### src/rtl/bcd_counter_n.sv
// rtl/bcd_counter_n.sv - DIGITS-wide cascaded BCD up/down counter with registered wrap flag
// Optional parallel load with per-digit clamp: define BCD_COUNTER_LOAD_EN.
module bcd_counter_n #(
  parameter int DIGITS = 4
) (
  input  logic                  clk,
  input  logic                  rst,
  input  logic                  en,
  input  logic                  up,
`ifdef BCD_COUNTER_LOAD_EN
  input  logic                  load,
  input  logic [4*DIGITS-1:0]   din,
`endif
  output logic [4*DIGITS-1:0]   q,
  output logic                  tc
);

  localparam int W = 4 * DIGITS;

  logic [W-1:0] q_q, q_d;
  logic         tc_q, tc_d;
  logic [W-1:0] step_val;
  logic         all_nine, all_zero;

  // Digit i moves only when every lower digit is at its rollover value.
  always_comb begin
    logic run_c;
    logic run_b;
    run_c    = 1'b1;
    run_b    = 1'b1;
    step_val = q_q;
    for (int i = 0; i < DIGITS; i++) begin
      if (up) begin
        if (run_c) begin
          step_val[4*i +: 4] = (q_q[4*i +: 4] == 4'd9) ? 4'd0 : q_q[4*i +: 4] + 4'd1;
        end
      end else begin
        if (run_b) begin
          step_val[4*i +: 4] = (q_q[4*i +: 4] == 4'd0) ? 4'd9 : q_q[4*i +: 4] - 4'd1;
        end
      end
      run_c = run_c & (q_q[4*i +: 4] == 4'd9);
      run_b = run_b & (q_q[4*i +: 4] == 4'd0);
    end
    all_nine = run_c;
    all_zero = run_b;
  end

`ifdef BCD_COUNTER_LOAD_EN
  logic [W-1:0] load_val;

  always_comb begin
    load_val = '0;
    for (int i = 0; i < DIGITS; i++) begin
      load_val[4*i +: 4] = (din[4*i +: 4] > 4'd9) ? 4'd9 : din[4*i +: 4];
    end
  end
`endif

  always_comb begin
    q_d  = q_q;
    tc_d = 1'b0;
`ifdef BCD_COUNTER_LOAD_EN
    if (load) begin
      q_d = load_val;
    end else if (en) begin
      q_d  = step_val;
      tc_d = up ? all_nine : all_zero;
    end
`else
    if (en) begin
      q_d  = step_val;
      tc_d = up ? all_nine : all_zero;
    end
`endif
  end

  always_ff @(posedge clk) begin
    if (!rst) begin
      q_q  <= '0;
      tc_q <= 1'b0;
    end else begin
      q_q  <= q_d;
      tc_q <= tc_d;
    end
  end

  assign q  = q_q;
  assign tc = tc_q;

endmodule

### config.mk
export PLATFORM = ihp-sg13g2
export DESIGN_NAME = bcd_counter_n
export DESIGN_NICKNAME = d
export VERILOG_FILES = /design/src/rtl/bcd_counter_n.sv
export SDC_FILE = /design/constraint.sdc
export NUM_CORES = 1
export LEC_CHECK = 0
export ABC_AREA = 1
export CORE_MARGIN = 20
export CORE_UTILIZATION = 50
export CTS_CLUSTER_SIZE = 7
export DETAILED_ROUTE_END_ITERATION = 10
export DONT_BUFFER_PORTS = 1
export GPL_ROUTABILITY_DRIVEN = 0
export HOLD_SLACK_MARGIN = 0.06
export PLACE_DENSITY = 0.66
export SETUP_SLACK_MARGIN = 0.5
export SLEW_MARGIN = 10
export SYNTH_ARGS = -nofsm -noshare
export SYNTH_HDL_FRONTEND = slang
export SYNTH_SLANG_ARGS = --single-unit
### constraint.sdc
create_clock -name clk -period 1.3 [get_ports clk]
set_input_delay 0 -clock clk [delete_from_list [all_inputs] [get_ports clk]]
set_output_delay 0 -clock clk [all_outputs]
set_load 0.05 [all_outputs]
==> summary.md, run 1 <==
| Metric | Value |
|---|---|
| Status | `finished, violations left` |
| Failing checks | `hold timing` |
| Tcrit/Tclk final | `82.0%` |
| Hold slack | `-0.121 ns` |
| Drt wl/cell | `18.0 um` |
| Detail Route Antenna Nets | `0` |
| Vias in the first global route | `1320` |
| Clock buffer depth | `2` |
| Number of max-cap violations | `0` |
| Clk slew on worst S/H paths | `0.06 ns` |
| Initial core utilization | `53.5%` |
| Cell count after synthesis | `197` |
| Worst skew pair latency | `0.19 ns` |
| Critical path's slowest cell | `dfrbpq_2` |
| Sequential-to-total area share from yosys stat | `35.8%` |
| Fmax | `938 MHz` |
| CP dominant cell by count | `nand2_1` |
| Diodes inserted | `0` |
| Pre-Repair DR Iteration Count | `4` |
| Initial antenna violation count | `0` |
| Yosys warns | `1` |
| Min cycle time layout | `1.07 ns` |
| CTS tree | `done` |
| Routed WL | `4.71 mm` |
| Clk_skew | `0.00518 ns` |
| Pwr Density | `438 nW/um^2` |
| Fillers | `253` |
| Leakage | `96.7 nW` |
| Largest net degree at the start of global routing | `16` |
| CP endpoint kind | `flop` |
| HPWL after DPL | `3.33 mm` |
| Post-route setup TNS | `0 ns` |
| Worst setup path class | `reg2reg` |
| Post-Syn Area | `2330 sq um` |
| Total number of vias | `1397` |
| Vias/cell | `5.33` |
| Clock Root Buffer | `buf_2` |
| GRT Total Usage | `5.84%` |
| Die W | `108 um` |
| Core area | `4350 sq um` |
| Number of setup violations in the final report | `0` |
| Top Usage Layer GRT | `Metal2` |
| Average instance area after synthesis | `11.8 sq um` |
| Crit path required time | `1.38 ns` |
| DRC violation count after routing | `0` |
| RSZ-0062 raised after global routing | `true` |
| CP Max Fanout | `8` |
| Layout cell share with drive strength beyond 1 | `19.5%` |
| Max-fanout violation count | `0` |
| Tap cells | `0` |
| Fin. Hold Viols | `16` |
| Hold WC Path Type | `in2reg` |
| Metal4 GRT Util | `0%` |
| FF+latch count, synth | `17` |
| Number of clock buffers inserted by TritonCTS | `5` |
| First DRT Iteration DRCs | `72` |
| Unique masters post-synth | `21` |
| Post-CTS Hold Fix Bufs | `1` |
| CP Data Arrival Time | `1.14 ns` |
| H-tree levels | `2` |
| Metal2 Use GR | `15.7%` |
| Sink Count | `17` |
| Die Area | `11700 sq um` |
| Worst vdd ir | `0.00640 V` |
| I/O pin count | `21` |
| Slew @ Worst Pin | `0.251 ns` |
| PortBufs | `0` |
| Tot Pwr | `1.29 mW` |
| Die height | `108 um` |
| Fin. max-slew vios | `0` |
| Area growth from synthesis to layout | `26.7%` |
| Layout net count | `265` |
| First-pass GRT wire length | `7.86 mm` |
| Startpoint Class | `flop` |
| Critical Path, Cell by Cell | `nand2_1, inv_1, nand2_1, nand2_1, nand2_2, nor3_2, buf_8, nor2_1, nor3_2` |
| Std cell rows | `17` |
| Worst path max stage delay | `0.22 ns` |
| Overflow after GRT | `0` |
| Metal3 usage | `8.64%` |
| Relative slew slack | `90.0%` |
## stage by stage
| stage | instances | setup slack (ns) | utilization [%] | area (sq um) |
|---|---|---|---|---|
| floorplan | 213 | 0.235 | - | 2480 |
| global placement | 225 | 0.203 | 58.9 | 2560 |
| detailed placement | 225 | 0.176 | 58.9 | 2560 |
| CTS | 261 | 0.261 | 67.5 | 2940 |
| global route | 262 | 0.145 | 67.8 | 2950 |
| finish | 262 | 0.234 | 67.8 | 2950 |
## cells in the final DEF (no fill, tap or decap), types with 2 or more instances in the layout
cell type  instances
nand2_2            8
buf_8              3
tiehi             17
o21ai_1           12
nand3_1           17
nor2_2            11
nor3_2             4
a21o_1             3
nand2_1           43
nor2b_1            7
buf_2              7
dfrbpq_1           4
nand2b_1           4
and2_1             2
buf_1             37
dfrbpq_2          13
a22oi_1            3
a21oi_1           11
inv_1             22
xnor2_1            5
nor2_1            20
inv_2              4
## cells by family (layout without fill, tap and decap cells)
| kind of cell | Yosys count | count (layout) | share of synthesized area (%) |
|---|---|---|---|
| buf+inv | 25 | 74 | 6.01 |
| xor+xnor | 6 | 6 | 3.74 |
| flops | 17 | 17 | 35.8 |
| simple gates | 119 | 119 | 42.1 |
| compound gates | 29 | 29 | 12.0 |
| other cells | 1 | 17 | 0.312 |
## layout make-up
| type | count | area, sq um | area share, % |
|---|---|---|---|
| multi-input cells | 154 | 1400 | 47.5 |
| flip-flops and latches | 17 | 856 | 29.1 |
| repair buffers | 43 | 374 | 12.7 |
| inverters | 23 | 132 | 4.50 |
| tie cells | 17 | 123 | 4.19 |
| clock buffers | 5 | 45.4 | 1.54 |
| clock inverters | 3 | 16.3 | 0.554 |
## what timing repair did
item                                    in CTS  in global routing
endpoints found under the setup margin      16                 16
pin swaps                                   16                  6
endpoints found under the hold margin       17                 16
resized for setup                           21                  1
setup buffers                               27                  1
## per-layer routing
layer	share of wire [%]	wire length [um]	up-vias
Metal1	-	-	753
Metal2	57	2670	606
Metal3	40	1880	38
Metal4	3.4	162	0
Metal5	0	0	-
## state kept, by name, indices dropped and copies added (netlist names)
register,cells
q,16
tc,1
## power by group
group / total [mW] / internal, mW / switching [mW]
sequential: 0.776 / 0.750 / 0.0264
clock: 0.205 / 0.0832 / 0.122
combinational: 0.310 / 0.119 / 0.191
## path summary, 6_finish.rpt
path,from,endpoint,slack (ns),depth (start not counted)
worst min register to register,q[15],q[15],0.36,2
worst min-delay path,en,q[3],-0.12,1
worst max register to register,q[4],q[8],0.23,9
worst max-delay path,q[4],q[8],0.23,9
## critical path, delay by kind of cell, from the launching register on
kind                   cells  cell delay, ns
AND/OR/NAND/NOR            7            0.58
flip-flops                 1            0.22
buffers and inverters      2            0.14
## cells in the mapped netlist
| cell type | count | area [sq um] |
|---|---|---|
| nor2_2 | 4 | 43.5 |
| o21ai_1 | 12 | 109 |
| nor2_1 | 27 | 196 |
| nand4_1 | 1 | 10.9 |
| and2_1 | 3 | 27.2 |
| nor3_1 | 2 | 18.1 |
| nand2b_1 | 4 | 36.3 |
| a21oi_1 | 11 | 99.8 |
| nor2b_1 | 7 | 63.5 |
| a21o_1 | 3 | 38.1 |
| xnor2_1 | 5 | 72.6 |
| nand2_2 | 3 | 32.7 |
| nor3_2 | 3 | 49.0 |
| xor2_1 | 1 | 14.5 |
| dfrbpq_1 | 17 | 833 |
| buf_1 | 2 | 14.5 |
| nand3_1 | 17 | 154 |
| inv_1 | 23 | 125 |
| nand2_1 | 48 | 348 |
| a22oi_1 | 3 | 32.5 |
| tiehi | 1 | 7.26 |
(Power assumes the default switching activity.)
==> run 2, diff against run 1 <==
PLACE_DENSITY = 0.69   (was 0.66)
clock period = 0.88 ns   (was 1.3 ns; I/O delays follow)
==> summary.md, run 2 (synthesis gave the netlist of run 1 again) <==
| Metric | Value |
|---|---|
| Layout cell share with drive strength beyond 1 | `33.7% (+14 points)` |
| Die Area | `11700 sq um (unchanged)` |
| Fin. max-slew vios | `0 (unchanged)` |
| CP endpoint kind | `flop` |
| Clk_skew | `0.0104 ns (+0.00520 ns)` |
| Post-route setup TNS | `-2.32 ns (-2.32 ns)` |
| Most frequent cells in the layout | `buf_1, nand2_1, inv_1` |
| GRT Total Usage | `7.08% (+1.2 points)` |
| Tot Pwr | `2.15 mW (+67%)` |
| Hold WC Path Type | `in2reg` |
| PortBufs | `0 (unchanged)` |
| Metal4 Routed Length | `577 um (+260%)` |
| CTS tree | `done` |
| Startpoint Class | `flop` |
| Most common cell after layout, fill and taps aside | `buf_1` |
| Sink Count | `17 (unchanged)` |
| Number of max-cap violations | `0 (unchanged)` |
| First-pass GRT wire length | `9.55 mm (+21%)` |
| Detail Route Antenna Nets | `0 (unchanged)` |
| H-tree levels | `2 (unchanged)` |
| Clock buffer depth | `2 (unchanged)` |
| Tcrit/Tclk final | `126% (+44 points)` |
| Min-Delay Path Depth | `1 (unchanged)` |
| Worst setup path class | `reg2reg` |
| Initial core utilization | `53.5% (unchanged)` |
| Tap cells | `0 (unchanged)` |
| Diodes inserted | `0 (unchanged)` |
| Routed WL | `6.18 mm (+31%)` |
| Metal3 WL post-DR | `2.30 mm (+23%)` |
| Metal2 WL | `3.29 mm (+23%)` |
| Die height | `108 um (unchanged)` |
| Vias in the first global route | `1556 (+18%)` |
| Worst skew pair latency | `0.20 ns (about the same)` |
| Clk slew on worst S/H paths | `0.05 ns (about the same)` |
| DRC violation count after routing | `0 (unchanged)` |
| Drt wl/cell | `20.6 um (+14%)` |
| I/O pin count | `21 (unchanged)` |
| Max reg flops | `16 (unchanged)` |
| Vias/cell | `5.60 (+5.1%)` |
| Failing checks | `hold timing, setup timing` |
| RSZ-0062 raised after global routing | `true` |
| Relative slew slack | `92.5% (+2.5 points)` |
| Pwr Density | `568 nW/um^2 (+30%)` |
| Number of setup violations in the final report | `16 (+16)` |
| Crit path required time | `0.96 ns (-0.42 ns)` |
| Total number of vias | `1681 (+20%)` |
| Area growth from synthesis to layout | `62.7%` |
| Core area | `4350 sq um (unchanged)` |
| CP Data Arrival Time | `1.19 ns (+0.05 ns)` |
| Hold slack | `-0.124 ns (-0.00301 ns)` |
| Layout net count | `303 (+14%)` |
| CP Max Fanout | `3 (-5)` |
| HPWL after DPL | `3.73 mm (+12%)` |
| Pre-Repair DR Iteration Count | `4 (unchanged)` |
| Min cycle time layout | `1.11 ns (+0.0447 ns)` |
| Fin. Hold Viols | `17 (+1)` |
| Largest net degree at the start of global routing | `16 (unchanged)` |
| Overflow after GRT | `0 (unchanged)` |
| Std cell rows | `17 (unchanged)` |
| Setup ws final | `-0.230 ns (-0.465 ns)` |
| Fmax | `901 MHz (-4.0%)` |
| Max-fanout violation count | `0 (unchanged)` |
| Die W | `108 um (unchanged)` |
| First DRT Iteration DRCs | `111 (+54%)` |
| Slew @ Worst Pin | `0.189 ns (-0.0624 ns)` |
| Number of clock buffers inserted by TritonCTS | `5 (unchanged)` |
| Fillers | `131 (-48%)` |
| Leakage | `80.7 nW (-17%)` |
| Initial antenna violation count | `0 (unchanged)` |
| Status | `finished, violations left` |
| Worst vdd ir | `0.00996 V (+56%)` |
| Clock Root Buffer | `buf_2` |
| Reg2Reg Depth | `10 (+1)` |
[run 2: changes by cell type in the layout (fill, tap and decap cells not counted), moves of 3 or more]
cell,previous run,this run
buf_1,37,45
buf_16,0,7
buf_2,7,16
buf_8,3,17
dfrbpq_1,4,0
dfrbpq_2,13,17
inv_1,22,19
inv_2,4,7
nand2_1,43,36
nand2_2,8,15
nor2_1,20,14
nor2_2,11,17
[run 2: report_power, final]
| group | switching (mW) | total [mW] | internal, mW |
|---|---|---|---|
| clock network | 0.187 | 0.310 | 0.123 |
| registers | 0.0341 | 1.14 | 1.11 |
| logic | 0.354 | 0.698 | 0.344 |
[run 2: final timing paths]
path,start,to,slack (ns)
worst max-delay path,q[0],q[12],-0.23
worst max register to register,q[0],q[12],-0.23
worst min-delay path,en,q[3],-0.12
worst min register to register,q[10],q[10],0.43
[run 2: layout make-up]
type                            instances  area (sq um)  area share (%)
Multi-Input combinational cell        154          1440            38.0
Timing Repair Buffer                   81          1160            30.6
Sequential cell                        17           864            22.8
Inverter                               23           138            3.64
Tie cell                               17           123            3.26
Clock buffer                            5          45.4            1.20
Clock inverter                          3          16.3           0.431
[run 2: through the flow]
stage	util (%)	hold slack, ns	cells	cell area (sq um)	setup WS, ns
after CTS	82.6	-0.125	294	3590	-0.125
after floorplan	-	0.0751	213	2480	-0.185
after global routing	87.0	-0.155	300	3780	-0.290
final	87.0	-0.124	300	3780	-0.230
after detailed placement	66.5	0.0853	268	2890	-0.166
after global placement	66.5	0.0812	268	2890	-0.109
[run 2: layer usage]
metal,vias up,part of all wire [%],global-route usage [%]
Metal1,835,-,-
Metal2,745,53,19.7
Metal3,101,37,9.72
Metal4,0,9.3,0.324
Metal5,-,0,0
[run 2: timing repair]
| action | CTS | global route |
|---|---|---|
| pin swaps | 17 | 16 |
| setup endpoints to repair | 34 | 34 |
| setup buffers | 18 | 6 |
| gates resized for setup | 86 | 27 |
| cloned | 0 | 0 |
| hold endpoints to repair | 17 | 17 |
[run 2: critical path: stages (launching register included)]
cell and delay [ns]:
dfrbpq_2 0.21, nand2_1 0.07, inv_1 0.05, nand2_1 0.08, nand2_2 0.06, inv_2 0.05
nor3_2 0.13, buf_1 0.10, nand3_1 0.12, nand2_1 0.08, nor2b_1 0.04
==> run 3, diff against run 2 <==
==> constraint.sdc (replaced) <==
create_clock -name clk -period 0.88 [get_ports clk]
set_input_delay 0.176 -clock clk [delete_from_list [all_inputs] [get_ports clk]]
set_output_delay 0.176 -clock clk [all_outputs]
set_load 0.05 [all_outputs]
==> summary.md, run 3 (synthesis gave the netlist of run 1 again) <==
| Metric | Value |
|---|---|
| Fin. max-slew vios | `0 (unchanged)` |
| Max-fanout violation count | `0 (unchanged)` |
| Fmax | `946 MHz (+5.0%)` |
| Drt wl/cell | `19.0 um (-7.9%)` |
| Crit path required time | `0.96 ns (about the same)` |
| First-pass GRT wire length | `9.01 mm (-5.7%)` |
| Startpoint Class | `flop` |
| Fin util | `82.9% (-4.2 points)` |
| Clock Root Buffer | `buf_2` |
| Fin. Hold Viols | `0 (-17)` |
| Worst path bufs/invs | `1 (-2)` |
| CP Max Fanout | `4 (+1)` |
| CP dominant cell by count | `nor2_2` |
| Hold Crit Start | `en` |
| Pwr Density | `580 nW/um^2 (+2.1%)` |
| Layout cell share with drive strength beyond 1 | `33.2% (-0.45 points)` |
| HPWL after DPL | `3.81 mm (+2.1%)` |
| Largest net degree at the start of global routing | `16 (unchanged)` |
| Pre-Repair DR Iteration Count | `4 (unchanged)` |
| Std cell rows | `17 (unchanged)` |
| GRT Total Usage | `6.68% (-0.40 points)` |
| Min cycle time layout | `1.06 ns (-0.0528 ns)` |
| Failing checks | `setup timing` |
| Max reg flops | `16 (unchanged)` |
| Placed insts | `264 (-1.5%)` |
| Relative slew slack | `92.5% (about the same)` |
| Setup ws final | `-0.178 ns (+0.0528 ns)` |
| Area growth from synthesis to layout | `54.9%` |
| DRC violation count after routing | `0 (unchanged)` |
| Placed instance area | `2880 sq um (-0.63%)` |
| Worst setup path class | `reg2reg` |
| Reg2Reg Setup Slack | `-0.18 ns (+0.05 ns)` |
| Clk_skew | `0.00549 ns (-0.00489 ns)` |
| Most common cell after layout, fill and taps aside | `buf_1` |
| Hold WC Path Type | `in2reg` |
| Number of max-cap violations | `0 (unchanged)` |
| Vias in the first global route | `1491 (-4.2%)` |
| Sink Count | `17 (unchanged)` |
| Crit path from | `q[0]` |
| Initial antenna violation count | `0 (unchanged)` |
| Layout net count | `301 (-0.66%)` |
| Overflow after GRT | `0 (unchanged)` |
| Tap cells | `0 (unchanged)` |
| Fillers | `164 (+25%)` |
| Clk slew on worst S/H paths | `0.06 ns (about the same)` |
| Total number of vias | `1562 (-7.1%)` |
| Reg2Reg Launch Point | `q[0]` |
| Routed WL | `5.65 mm (-8.5%)` |
| Worst vdd ir | `0.00701 V (-30%)` |
| CP Data Arrival Time | `1.14 ns (-0.05 ns)` |
| Leakage | `81.2 nW (+0.63%)` |
| Vias/cell | `5.24 (-6.5%)` |
| Tot Pwr | `2.09 mW (-2.8%)` |
| Die Area | `11700 sq um (unchanged)` |
| I/O pin count | `21 (unchanged)` |
| Status | `finished, violations left` |
| Kind of cell adding the most delay to the critical path | `simple AND/OR/NAND/NOR gates` |
| Post-route setup TNS | `-2.12 ns (+0.202 ns)` |
| Number of setup violations in the final report | `16 (unchanged)` |
| Critical path's slowest cell | `dfrbpq_2` |
| CP endpoint kind | `flop` |
| RSZ-0062 raised after global routing | `true` |
| Most frequent cells in the layout | `buf_1, nand2_1, nor2_2` |
| Die height | `108 um (unchanged)` |
| Worst path max stage delay | `0.20 ns (about the same)` |
| Initial core utilization | `53.5% (unchanged)` |
| Min-Delay Path Depth | `1 (unchanged)` |
| Die W | `108 um (unchanged)` |
| Reg2Reg Depth | `9 (-1)` |
| Number of clock buffers inserted by TritonCTS | `5 (unchanged)` |
| Worst skew pair latency | `0.20 ns (about the same)` |
| Detail Route Antenna Nets | `0 (unchanged)` |
| Post-Place Worst Slack | `-0.140 ns (+0.0262 ns)` |
| Hold slack | `0.0498 ns (+0.174 ns)` |
| RR Endpoint | `q[15]` |
| Slew @ Worst Pin | `0.189 ns (-0.0000176 ns)` |
| Diodes inserted | `0 (unchanged)` |
| Cell Count, Final, Fillers Out | `298 (-0.67%)` |
| Tcrit/Tclk final | `120% (-6.0 points)` |
| CTS tree | `done` |
| Clock buffer depth | `2 (unchanged)` |
| PortBufs | `0 (unchanged)` |
| Hold EP | `q[3]` |
| Critical Path, Cell by Cell | `nor2_2, nand3_1, buf_1, nor2_2, nand2b_1, nand2_2, and2_2, nor2_2, nor2_2` |
| First DRT Iteration DRCs | `141 (+27%)` |
| Cell area after layout | `3600 sq um (-4.8%)` |
| Core area | `4350 sq um (unchanged)` |
| H-tree levels | `2 (unchanged)` |
[run 3: cell types whose count changed in the layout (fill, tap and decap cells not counted), moves of 2 or more]
cell,delta
buf_2,-4
buf_1,+7
nor3_1,-2
nor3_2,+2
inv_2,+2
buf_16,-5
inv_1,-2
[run 3: power breakdown]
| part | switching [mW] | internal (mW) |
|---|---|---|
| registers | 0.0358 | 1.11 |
| clock network | 0.193 | 0.123 |
| logic | 0.335 | 0.295 |
[run 3: layout make-up]
type | count | area (sq um) | share of cell area (%)
inverter | 23 | 142 | 3.93
timing repair buffer | 79 | 947 | 26.3
sequential | 17 | 864 | 24.0
clock inverter | 3 | 16.3 | 0.453
clock buffer | 5 | 45.4 | 1.26
tie | 17 | 123 | 3.42
multi-input combinational | 154 | 1470 | 40.7
[run 3: layer usage]
metal	vias to the layer above	global-route usage, %	routed length, um
Metal1	825	-	-
Metal2	673	18.5	3260
Metal3	64	9.03	2030
Metal4	0	0.526	354
Metal5	-	0	0
[run 3: worst max-delay path by stage]
stage | endpoint | depth (start not counted)
3_3_place_gp | q[8] | 8
3_5_place_dp | q[7] | 7
6_report | q[15] | 9
4_1_cts | q[7] | 7
2_1_floorplan | q[8] | 7
5_1_grt | q[15] | 9
[run 3: timing repair]
| item | 4_1_cts | 5_1_grt |
|---|---|---|
| gates resized for setup | 73 | 21 |
| endpoints found under the setup margin | 34 | 34 |
| setup buffers | 14 | 12 |
| hold endpoints to repair | 3 | 10 |
| pin swaps | 13 | 18 |
[run 3: worst reg2reg max path, stage by stage, from the launching register on]
cell	delay [ns]
dfrbpq_2	0.20
nor2_2	0.07
nand3_1	0.14
buf_1	0.12
nor2_2	0.07
nand2b_1	0.07
nand2_2	0.05
and2_2	0.13
nor2_2	0.04
nor2_2	0.05
